## src/rtl/uart_tx_fifo.sv

```systemverilog
`default_nettype none
// ============================================================================
// Module   : uart_tx_fifo
// Summary  : Byte FIFO that drains into a UART transmit controller through a
//            tx_byte / tx_trigger / tx_done handshake. Define
//            UART_TX_FIFO_OVF_CNT_EN to add a saturating dropped-write counter.
// Revision : 1.0 - initial release
// ============================================================================
module uart_tx_fifo #(
    parameter int DEPTH_LOG2 = 4
) (
    input  logic                sclk,
    input  logic                rst,
    input  logic                wr_en,
    input  logic [7:0]          wr_byte,
    output logic                full,
    output logic                empty,
    output logic [DEPTH_LOG2:0] level,
    output logic                busy,
    output logic [7:0]          tx_byte,
    output logic                tx_trigger,
    input  logic                tx_done
`ifdef UART_TX_FIFO_OVF_CNT_EN
    ,
    output logic [7:0]          ovf_cnt
`endif
);

    localparam int                  c_DEPTH   = 2 ** DEPTH_LOG2;
    localparam logic [DEPTH_LOG2:0] c_PTR_ONE = {{DEPTH_LOG2{1'b0}}, 1'b1};

    localparam logic [1:0] c_ST_IDLE = 2'd0;
    localparam logic [1:0] c_ST_LOAD = 2'd1;
    localparam logic [1:0] c_ST_TRIG = 2'd2;
    localparam logic [1:0] c_ST_WAIT = 2'd3;

    logic [7:0]          r_mem [c_DEPTH];
    logic [DEPTH_LOG2:0] r_wr_ptr;
    logic [DEPTH_LOG2:0] r_rd_ptr;
    logic [1:0]          r_state;
    logic                r_busy;
    logic                r_tx_trigger;
    logic [7:0]          r_tx_byte;
    logic                w_full;
    logic                w_empty;
    logic                w_push;

    // Extra pointer bit separates the full and empty cases when low bits match.
    assign w_full  = (r_wr_ptr[DEPTH_LOG2] != r_rd_ptr[DEPTH_LOG2]) &&
                     (r_wr_ptr[DEPTH_LOG2-1:0] == r_rd_ptr[DEPTH_LOG2-1:0]);
    assign w_empty = (r_wr_ptr == r_rd_ptr);
    assign w_push  = wr_en && !w_full;

    assign full       = w_full;
    assign empty      = w_empty;
    assign level      = r_wr_ptr - r_rd_ptr;
    assign busy       = r_busy;
    assign tx_byte    = r_tx_byte;
    assign tx_trigger = r_tx_trigger;

    always_ff @(posedge sclk) begin
        if (w_push) begin
            r_mem[r_wr_ptr[DEPTH_LOG2-1:0]] <= wr_byte;
        end
    end

    always_ff @(posedge sclk or posedge rst) begin
        if (rst) begin
            r_wr_ptr <= '0;
        end else if (w_push) begin
            r_wr_ptr <= r_wr_ptr + c_PTR_ONE;
        end
    end

    always_ff @(posedge sclk or posedge rst) begin
        if (rst) begin
            r_state      <= c_ST_IDLE;
            r_rd_ptr     <= '0;
            r_busy       <= 1'b0;
            r_tx_trigger <= 1'b0;
            r_tx_byte    <= 8'hFF;
        end else begin
            case (r_state)
                c_ST_IDLE: begin
                    if (!w_empty) begin
                        r_state <= c_ST_LOAD;
                    end
                end
                c_ST_LOAD: begin
                    r_tx_byte    <= r_mem[r_rd_ptr[DEPTH_LOG2-1:0]];
                    r_rd_ptr     <= r_rd_ptr + c_PTR_ONE;
                    r_busy       <= 1'b1;
                    r_tx_trigger <= 1'b1;
                    r_state      <= c_ST_TRIG;
                end
                c_ST_TRIG: begin
                    r_tx_trigger <= 1'b0;
                    r_state      <= c_ST_WAIT;
                end
                c_ST_WAIT: begin
                    // tx_done only matters here; pulses in other states are ignored.
                    if (tx_done) begin
                        r_busy  <= 1'b0;
                        r_state <= c_ST_IDLE;
                    end
                end
                default: begin
                    r_state <= c_ST_IDLE;
                end
            endcase
        end
    end

`ifdef UART_TX_FIFO_OVF_CNT_EN
    logic [7:0] r_ovf_cnt;

    always_ff @(posedge sclk or posedge rst) begin
        if (rst) begin
            r_ovf_cnt <= 8'h00;
        end else if (wr_en && w_full && (r_ovf_cnt != 8'hFF)) begin
            r_ovf_cnt <= r_ovf_cnt + 8'h01;
        end
    end

    assign ovf_cnt = r_ovf_cnt;
`endif

endmodule
`default_nettype wire
```

## config.mk

```make
export PLATFORM = asap7
export DESIGN_NAME = uart_tx_fifo
export DESIGN_NICKNAME = d
export VERILOG_FILES = /design/src/rtl/uart_tx_fifo.sv
export SDC_FILE = /design/constraint.sdc
export NUM_CORES = 1
export LEC_CHECK = 0
export ABC_AREA = 1
export CAP_MARGIN = 10
export CORE_MARGIN = 1.2
export CORE_UTILIZATION = 40
export CORNER = WC
export CTS_CLUSTER_DIAMETER = 50
export DETAILED_ROUTE_END_ITERATION = 8
export DONT_BUFFER_PORTS = 1
export MAX_ROUTING_LAYER = M5
export PLACE_DENSITY_LB_ADDON = 0.1
export SYNTH_ARGS = -nofsm -noshare
export SYNTH_HDL_FRONTEND = slang
export SYNTH_SLANG_ARGS = --single-unit
export TNS_END_PERCENT = 5
```

## constraint.sdc

```tcl
# times in ps, capacitances in fF
create_clock -name sclk -period 420 [get_ports sclk]
set_clock_uncertainty 15 [all_clocks]
set_input_delay 0 -clock sclk [delete_from_list [all_inputs] [get_ports sclk]]
set_output_delay 0 -clock sclk [all_outputs]
set_load 2 [all_outputs]
```

==> impl_metrics.ini, run 1 <==
[pwr]
power_frac_clock_pct = 15.0
intPower_uw = 1360
power.density_mw_per_mm2 = 14200
vdd_drop_max_mv = 3.95
comb_power_share_pct = 55.4
leakage_uw = 1.67
swShare_pct = 40.7
p_seq_share_pct = 29.6
p_sw_uw = 934

[yosys]
async_flop_share_pct = 14.7
synthAdderAreaFrac_pct = 0.484
syn_area_per_cell_um2 = 0.129
synth-xor-area-share_pct = 2.20
yosys.area_share.simple_pct = 31.3
synth.cell_area_um2 = 138
synth_cells = 1076
yosysSeqAreaShare_pct = 33.0
synth_ff_type = DFFHQNx1
synth-compound-area-share_pct = 21.9
yosys_warnings = 1
synth_comb_area_leader = simple AND/OR/NAND/NOR gates
synth_cell_type_count = 27
ys_ff_latch = 150

[layout]
syn_to_final_growth_pct = 16.7
final_layout_size_suffix_gt1_share_pct = 23.8
fill_cells = 1751
nets = 1227
layout.cells.non_filler = 1361
layout_common_cells = NAND2x1, OAI21x1, INVx1
final_cell_area_um2 = 162
antenna_cells = 0
final_common_cell = NAND2x1
final_util_pct = 47.5

[sta]
relSlewSlack_pct = 23.4
hold_ws_ps = 9.88
tightestPinTransition_ps = 245
rsz0062_at_grt = yes
fmax_mhz = 2120
setup_ws_ps = -52.7
finalSetupTns_ps = -5337
drv_slew = 0
period_share_pct = 113
hold_viol_final = 0
finalSetupViolCount = 138
fin_crit_ps = 473

[worst_setup_path]
end_kind = register
r2r-start = r_rd_ptr[2]
cp.required_ps = 508
path_class = register to register
ff2ff_setup_slack_ps = -53
rr_worst_depth = 10
rr_endpoint = r_mem[9][1]
worstSetupStartpointType = register
crit_arrival_ps = 561
crit_fanout = 16

[floorplan]
die_area_um2 = 441
dieHeight_um = 21.0
row_count = 68
initial_core_util_pct = 40.7
core_um2 = 340
die_w_um = 21.0
ioPinCount = 29

[global_route]
grt_pass1_vias = 8247
grt_max_degree = 20
grt_pass1_wl_um = 4760
track_usage_pct = 11.6
grt-ovfl-total = 0

[hold_path]
hold_class = input pin to register
worstHoldStart = wr_byte[1]
hold_depth = 4
min_to = r_mem[13][1]

[detailed_routing]
routed_wirelength_um = 3190
final_antenna_net_count = 0
wl_per_cell_um = 2.35
dr_total_vias = 9074
drt_iter0_drc = 123
drcViolationCount = 0
avgViaCountPerCell = 6.67
firstDrtPassIters = 4

[clock_network]
cts_buffers = 17
clk_latency_ps = 128
cts_sinks = 150
cts_max_level = 4
clock-root-buffer = BUFx4
cts.clk_slew.worst_paths_ps = 24
cts_tree = built
clock_path_buffers = 2

[placed_design]
portBuffers = 0
dp_hpwl_um = 2120
place_area_um2 = 147
placedCellCount = 1252
place_congestion = 0.625

[status]
failed_checks = setup timing
status = finished, violations left

[flow_run]
max_cap_violations = 0
[worst max-delay path by stage]
stage / start / end / slack, ps / cells past startpoint
detailed placement: r_rd_ptr[0] / tx_byte[4] / -30 / 8
global placement: r_rd_ptr[0] / tx_byte[4] / -28 / 8
global route: r_wr_ptr[1] / level[2] / -70 / 4
CTS: r_rd_ptr[1] / level[2] / -67 / 6
finish: r_rd_ptr[2] / r_mem[9][1] / -53 / 10
floorplan: r_wr_ptr[1] / r_wr_ptr[3] / -26 / 10
[registers in the layout, indices dropped and copies added, names as in the netlist]
signal	cells
r_rd_ptr	5
tx_byte	8
r_state	2
r_wr_ptr	5
tx_trigger	1
busy	1
r_mem	128
[critical path, cell delays in order (launching register included)]
cell and delay [ps]:
DFFASRHQNx1 103, BUFx3 42, BUFx3 28, XNOR2x2 40, NAND2x1 18, NOR2x1 21
AOI21x1 37, BUFx6f 50, BUFx12f 40, NAND3x1 20, NAND2x1 23
[per-stage QoR]
step	total power, µW	setup slack (ps)
floorplan	1680	-25.8
global placement	1860	-28.0
detailed placement	1870	-29.5
CTS	2290	-66.7
global route	2390	-70.2
finish	2300	-52.7
[cell usage after synthesis, types with 15 or more instances]
| cell type | n | area, µm² |
|---|---|---|
| NAND2x1 | 193 | 16.9 |
| INVx1 | 161 | 7.04 |
| OAI21x1 | 157 | 18.3 |
| NAND3x1 | 133 | 21.3 |
| DFFHQNx1 | 128 | 37.3 |
| AOI21x1 | 54 | 6.30 |
| BUFx2 | 52 | 3.79 |
| AO21x1 | 29 | 2.54 |
| AND2x2 | 23 | 2.01 |
| DFFASRHQNx1 | 22 | 8.34 |
| BUFx3 | 17 | 1.49 |
| AND3x1 | 16 | 1.40 |
| AOI22x1 | 16 | 2.33 |
| BUFx6f | 15 | 2.19 |
| NOR2x1 | 15 | 1.31 |
[power groups by stage]
stage,sequential [µW],combinational [µW],clock [µW]
finish,680,1270,344
global route,688,1340,361
CTS,681,1260,350
detailed placement,698,1170,0
global placement,697,1160,0
floorplan,687,995,0
[timing repair]
item | in CTS | in global routing
hold endpoints to repair | 158 | 3
hold buffers | 52 | 2
setup buffers | 18 | 4
pin swaps | 9 | 12
resized for setup | 56 | 29
setup endpoints to repair | 148 | 150
gates cloned | 3 | 2
[cells by family after synthesis]
family / Yosys count
AOI/OAI and AO/OA: 264
buffers and inverters: 255
adders and majority gates: 4
xor gates and xnor gates: 19
and+or+nand+nor: 383
other: 1
DFF: 150
[area by class of cell]
| class | count | area, µm² | share of cell area, % |
|---|---|---|---|
| tap | 136 | 3.97 | 2.45 |
| timing repair buffer | 186 | 19.7 | 12.2 |
| sequential | 150 | 45.7 | 28.3 |
| multi-input combinational | 670 | 78.1 | 48.3 |
| clock inverter | 3 | 0.219 | 0.135 |
| inverter | 166 | 7.55 | 4.67 |
| clock buffer | 28 | 5.51 | 3.41 |
| tie | 22 | 0.962 | 0.595 |
[layer usage]
layer | wire length (µm) | GRT usage, % | part of all wire [%] | vias up
M7 | 0 | - | 0 | -
M6 | 0 | - | 0 | 0
M5 | 39 | 1.33 | 1.2 | 0
M4 | 148 | 1.92 | 4.6 | 30
M3 | 1570 | 18.0 | 49 | 259
M2 | 1440 | 22.1 | 45 | 5125
M1 | - | - | - | 3660
Power figures use the tool's default switching activity.
==> run 2: changes to the inputs <==
--- a/config.mk
+++ b/config.mk
@@ -6,13 +6,13 @@
 export NUM_CORES = 1
 export LEC_CHECK = 0
 export ABC_AREA = 1
+export BUFFER_PORTS_ARGS = -buffer_cell BUFx4_ASAP7_75t_R
 export CAP_MARGIN = 10
 export CORE_MARGIN = 1.2
 export CORE_UTILIZATION = 40
 export CORNER = WC
 export CTS_CLUSTER_DIAMETER = 50
 export DETAILED_ROUTE_END_ITERATION = 8
-export DONT_BUFFER_PORTS = 1
 export MAX_ROUTING_LAYER = M5
 export PLACE_DENSITY_LB_ADDON = 0.1
 export SYNTH_ARGS = -nofsm -noshare
==> run 2 against run 1 <==
Compared with the run above:
- clock power up 2%
- setup slack worse by 22 ps
- cell area hardly changed
- utilization is essentially flat
- total power is 2.3% higher
- non-clock buffer count is the same
- hold slack improved by 4.5 ps
- critical endpoint is now r_mem[14][1]
- cell count is essentially flat
- routed wire length is 1.8% lower
- largest cell class unchanged
- the run still ends with setup timing unresolved
- die area unchanged
==> impl_metrics.ini, run 2 (synthesis gave the netlist of run 1 again) <==
[status]
status = finished, violations left
failed_checks = setup timing

[layout]
fill_cells = 1814
nets = 1227
final_layout_size_suffix_gt1_share_pct = 24.0
antenna_cells = 0
syn_to_final_growth_pct = 16.8
largest_reg_flops = 128
layout_common_cells = NAND2x1, OAI21x1, INVx1
final_common_cell = NAND2x1

[clock_network]
cts_sinks = 150
cts_tree = built
clock-root-buffer = BUFx4
cts.clk_slew.worst_paths_ps = 24
clock_path_buffers = 2
cts_buffers = 17
clk_latency_ps = 130
cts_max_level = 4

[worst_setup_path]
crit_arrival_ps = 584
path_class = register to register
ff2ff_setup_slack_ps = -75
crit_fanout = 7
end_kind = register
rr_endpoint = r_mem[14][1]
rr_worst_depth = 10
r2r-start = r_rd_ptr[2]
cp.required_ps = 509
worstSetupStartpointType = register

[detailed_routing]
drt_iter0_drc = 125
avgViaCountPerCell = 6.73
dr_total_vias = 9163
firstDrtPassIters = 5
drcViolationCount = 0
final_antenna_net_count = 0
routed_wirelength_um = 3140
wl_per_cell_um = 2.30

[pwr]
power.density_mw_per_mm2 = 14500
vdd_drop_max_mv = 3.97
total_power_uw = 2350
leakage_uw = 1.68

[sta]
relSlewSlack_pct = 26.6
finalSetupTns_ps = -8945
finalSetupViolCount = 146
fin_crit_ps = 495
rsz0062_at_grt = yes
drv_slew = 0
fmax_mhz = 2020
tightestPinTransition_ps = 235
period_share_pct = 118
hold_viol_final = 0
setup_ws_ps = -75.0

[floorplan]
dieHeight_um = 21.0
core_um2 = 340
ioPinCount = 29
initial_core_util_pct = 40.7
die_w_um = 21.0
die_area_um2 = 441
row_count = 68

[global_route]
grt_max_degree = 23
grt_pass1_wl_um = 4740
grt_pass1_vias = 8269
track_usage_pct = 11.5
grt-ovfl-total = 0

[flow_run]
max_cap_violations = 0

[placed_design]
dp_hpwl_um = 2170
place_congestion = 0.608
portBuffers = 28

[hold_path]
hold_class = input pin to async pin
[run 2: per-stage QoR]
stage          area [µm²]  worst slack [ps]  utilization, %  hold WS (ps)  cells
2_1_floorplan         140             -25.8               -          5.84   1097
3_3_place_gp          149             -49.7            43.8          38.8   1276
3_5_place_dp          149             -47.9            43.8          39.1   1276
4_1_cts               160             -72.2            47.2          11.8   1356
5_1_grt               162             -92.2            47.5          11.4   1362
6_report              162             -75.0            47.5          14.4   1362
[run 2: worst max-delay path by stage]
stage	startpoint	endpoint	slack [ps]	depth (start not counted)
after floorplan	r_wr_ptr[1]	r_wr_ptr[3]	-26	10
after global placement	r_rd_ptr[2]	tx_byte[3]	-50	8
after detailed placement	r_rd_ptr[2]	tx_byte[3]	-48	8
after CTS	r_wr_ptr[0]	level[2]	-72	6
after global routing	r_wr_ptr[0]	level[2]	-92	6
final	r_rd_ptr[2]	r_mem[14][1]	-75	10
[run 2: area by class of cell]
class | instances | area (µm²) | share of cell area (%)
Clock inverter | 9 | 0.685 | 0.424
Clock buffer | 23 | 5.16 | 3.19
Tap cell | 136 | 3.97 | 2.45
Sequential cell | 150 | 45.7 | 28.2
Inverter | 166 | 7.64 | 4.72
Multi-Input combinational cell | 670 | 77.9 | 48.2
Timing Repair Buffer | 186 | 19.8 | 12.2
Tie cell | 22 | 0.962 | 0.595
[run 2: repair_timing]
| item | 4_1_cts | 5_1_grt |
|---|---|---|
| endpoints found under the setup margin | 148 | 148 |
| setup buffers | 18 | 4 |
| endpoints found under the hold margin | 158 | 0 |
| resized for setup | 70 | 19 |
| pin swaps | 15 | 12 |
| cloned | 0 | 2 |
| hold buffers | 30 | 0 |
[run 2: worst max-delay path, cell delays in order, from the launching register on]
cell and delay (ps):
DFFASRHQNx1 94, BUFx3 40, BUFx6f 25, XNOR2x2 51, NAND2x1 23, NOR2x1 22
AOI21x1 47, BUFx3 58, BUFx5 51, NAND3x1 18, NAND2x1 23
[run 2: layer usage]
metal  global-route usage, %  routed length [µm]
M7                         -                   0
M6                         -                   0
M5                      1.47                  46
M4                      1.76                 139
M3                      17.7                1540
M2                      22.2                1410
[run 2: where the power goes]
part	internal, µW	switching [µW]
Sequential	625	52.8
Combinational	563	756
Clock	212	139
Total	1400	948
==> run 3: changes to the inputs <==
--- a/config.mk
+++ b/config.mk
@@ -8,8 +8,10 @@
 export ABC_AREA = 1
 export BUFFER_PORTS_ARGS = -buffer_cell BUFx4_ASAP7_75t_R
 export CAP_MARGIN = 10
+export CELL_PAD_IN_SITES_DETAIL_PLACEMENT = 1
+export CELL_PAD_IN_SITES_GLOBAL_PLACEMENT = 2
 export CORE_MARGIN = 1.2
-export CORE_UTILIZATION = 40
+export CORE_UTILIZATION = 38
 export CORNER = WC
 export CTS_CLUSTER_DIAMETER = 50
 export DETAILED_ROUTE_END_ITERATION = 8
==> run 3 against run 2 <==
Compared with the run above:
- the flow still finishes with violations (setup timing)
- combinational power hardly changed
- die area is 4.7% higher
- cell area is 0.20% lower
- total power is 1.4% lower
- utilization is 2.6 points lower
- routed wire length is 7.4% higher
- via count is 1.3% higher
- first-iteration DRC count is 7.2% lower
- critical path depth is 3 lower
- flip-flop and latch count stayed put
- critical endpoint is now level[4]
- highest routed layer unchanged
==> impl_metrics.ini, run 3 (synthesis gave the netlist of run 1 again) <==
[detailed_routing]
firstDrtPassIters = 3
drt_iter0_drc = 116
dr_total_vias = 9280
avgViaCountPerCell = 6.83
drcViolationCount = 0
final_antenna_net_count = 0
wl_per_cell_um = 2.48
routed_wirelength_um = 3370

[sta]
fin_crit_ps = 489
relSlewSlack_pct = 25.3
tightestPinTransition_ps = 239
hold_viol_final = 0
rsz0062_at_grt = yes
finalSetupViolCount = 148
period_share_pct = 116
fmax_mhz = 2050
drv_slew = 0
setup_ws_ps = -68.7

[worst_setup_path]
cp_top_family = flip-flops
endpoint = level[4]
crit_chain = BUFx3 > INVx4 > NOR2x2 > MAJx2 > AO21x1 > XOR2x2 > BUFx6f
end_kind = output pin
critPathBufInv = 3
worstSetupStartpointType = register
cp.required_ps = 405
slowest_stage = DFFASRHQNx1
rr_endpoint = r_wr_ptr[4]
rr_worst_depth = 9
crit_cells = 7
crit_arrival_ps = 474
ff2ff_setup_slack_ps = -56
crit_fanout = 4
slowest_delay_ps = 114
path_class = register to output pin
crit_start = r_rd_ptr[2]
r2r-start = r_rd_ptr[2]

[pwr]
leakage_uw = 1.68
power.density_mw_per_mm2 = 14400
vdd_drop_max_mv = 3.94

[placed_design]
portBuffers = 28
dp_hpwl_um = 2320
preCtsSetupSlack_ps = -38.0
place_congestion = 0.589

[clock_network]
clk_latency_ps = 128
clock_path_buffers = 2
cts_buffers = 17
clock-root-buffer = BUFx4
cts_sinks = 150
cts_tree = built
cts.clk_slew.worst_paths_ps = 24
cts_max_level = 4

[layout]
layout_common_cells = NAND2x1, OAI21x1, INVx1
final_util_pct = 44.9
largest_reg_flops = 128
final_common_cell = NAND2x1
antenna_cells = 0
final_layout_size_suffix_gt1_share_pct = 23.8
fill_cells = 2306
nets = 1219
syn_to_final_growth_pct = 16.5

[floorplan]
die_w_um = 21.5
core_um2 = 359
ioPinCount = 29
dieHeight_um = 21.5
row_count = 70
die_area_um2 = 462
initial_core_util_pct = 38.5

[flow_run]
max_cap_violations = 0

[global_route]
grt_pass1_wl_um = 5020
grt-ovfl-total = 0
grt_pass1_vias = 8611
track_usage_pct = 11.7
grt_max_degree = 28

[hold_path]
hold_class = input pin to async pin

[status]
failed_checks = setup timing
status = finished, violations left
run 3: cell count changes in the layout (fill, tap and decap cells not counted), moves of 3 or more:
cell     before  now
BUFx12f       6   13
BUFx2        67   64
BUFx24        3    0
BUFx3        36   28
BUFx5         3    7
INVx2         8   11
INVx3        10    6
NOR2x1       11    8
NOR2x2        6    9
run 3: worst min-delay path, stage by stage:
cell   delay, ps
BUFx2         23
BUFx2         26
BUFx4         37
BUFx2         29
INVx2          9
BUFx2         86
run 3: worst min path at each step:
stage | from | to | cells past startpoint
2_1_floorplan | tx_done | busy | 2
3_3_place_gp | tx_done | busy | 3
3_5_place_dp | tx_done | busy | 3
4_1_cts | wr_en | r_wr_ptr[3] | 8
5_1_grt | wr_en | r_wr_ptr[2] | 7
6_report | rst | r_state[1] | 6
run 3: metrics by stage:
step                TNS, ps  cell area, µm²  total power, µW  hold slack [ps]  cells
finish                -5945             161             2320             17.9   1358
global route          -7576             161             2420             12.7   1358
CTS                   -4822             158             2280             9.63   1349
detailed placement    -3741             149             1930             39.1   1274
global placement      -3593             149             1930             38.7   1274
floorplan             -2858             140             1680             5.84   1097
run 3: final cells by class:
class                           instances  area [µm²]  share of cell area, %
Multi-Input combinational cell        670        78.0                   48.3
Tap cell                              140        4.08                   2.53
Inverter                              166        7.54                   4.67
Timing Repair Buffer                  178        20.3                   12.6
Clock inverter                          7       0.510                  0.316
Tie cell                               22       0.962                  0.596
Clock buffer                           25        4.34                   2.69
Sequential cell                       150        45.7                   28.3
run 3: repair_timing:
action | in CTS | in global routing
setup endpoints to repair | 147 | 147
pin swaps | 8 | 11
gates resized for setup | 38 | 49
hold buffers | 30 | 0
gates cloned | 0 | 3
setup buffers | 13 | 6
hold endpoints to repair | 158 | 0
run 3: metal layers:
metal	track usage, %	wire length, µm
M2	21.3	1460
M3	18.9	1730
M4	1.84	124
M5	1.45	44
M6	-	0
M7	-	0
run 3: power breakdown:
group | internal (µW) | switching (µW)
combinational | 573 | 762
sequential | 625 | 55.6
clock | 168 | 133
total | 1360 | 950
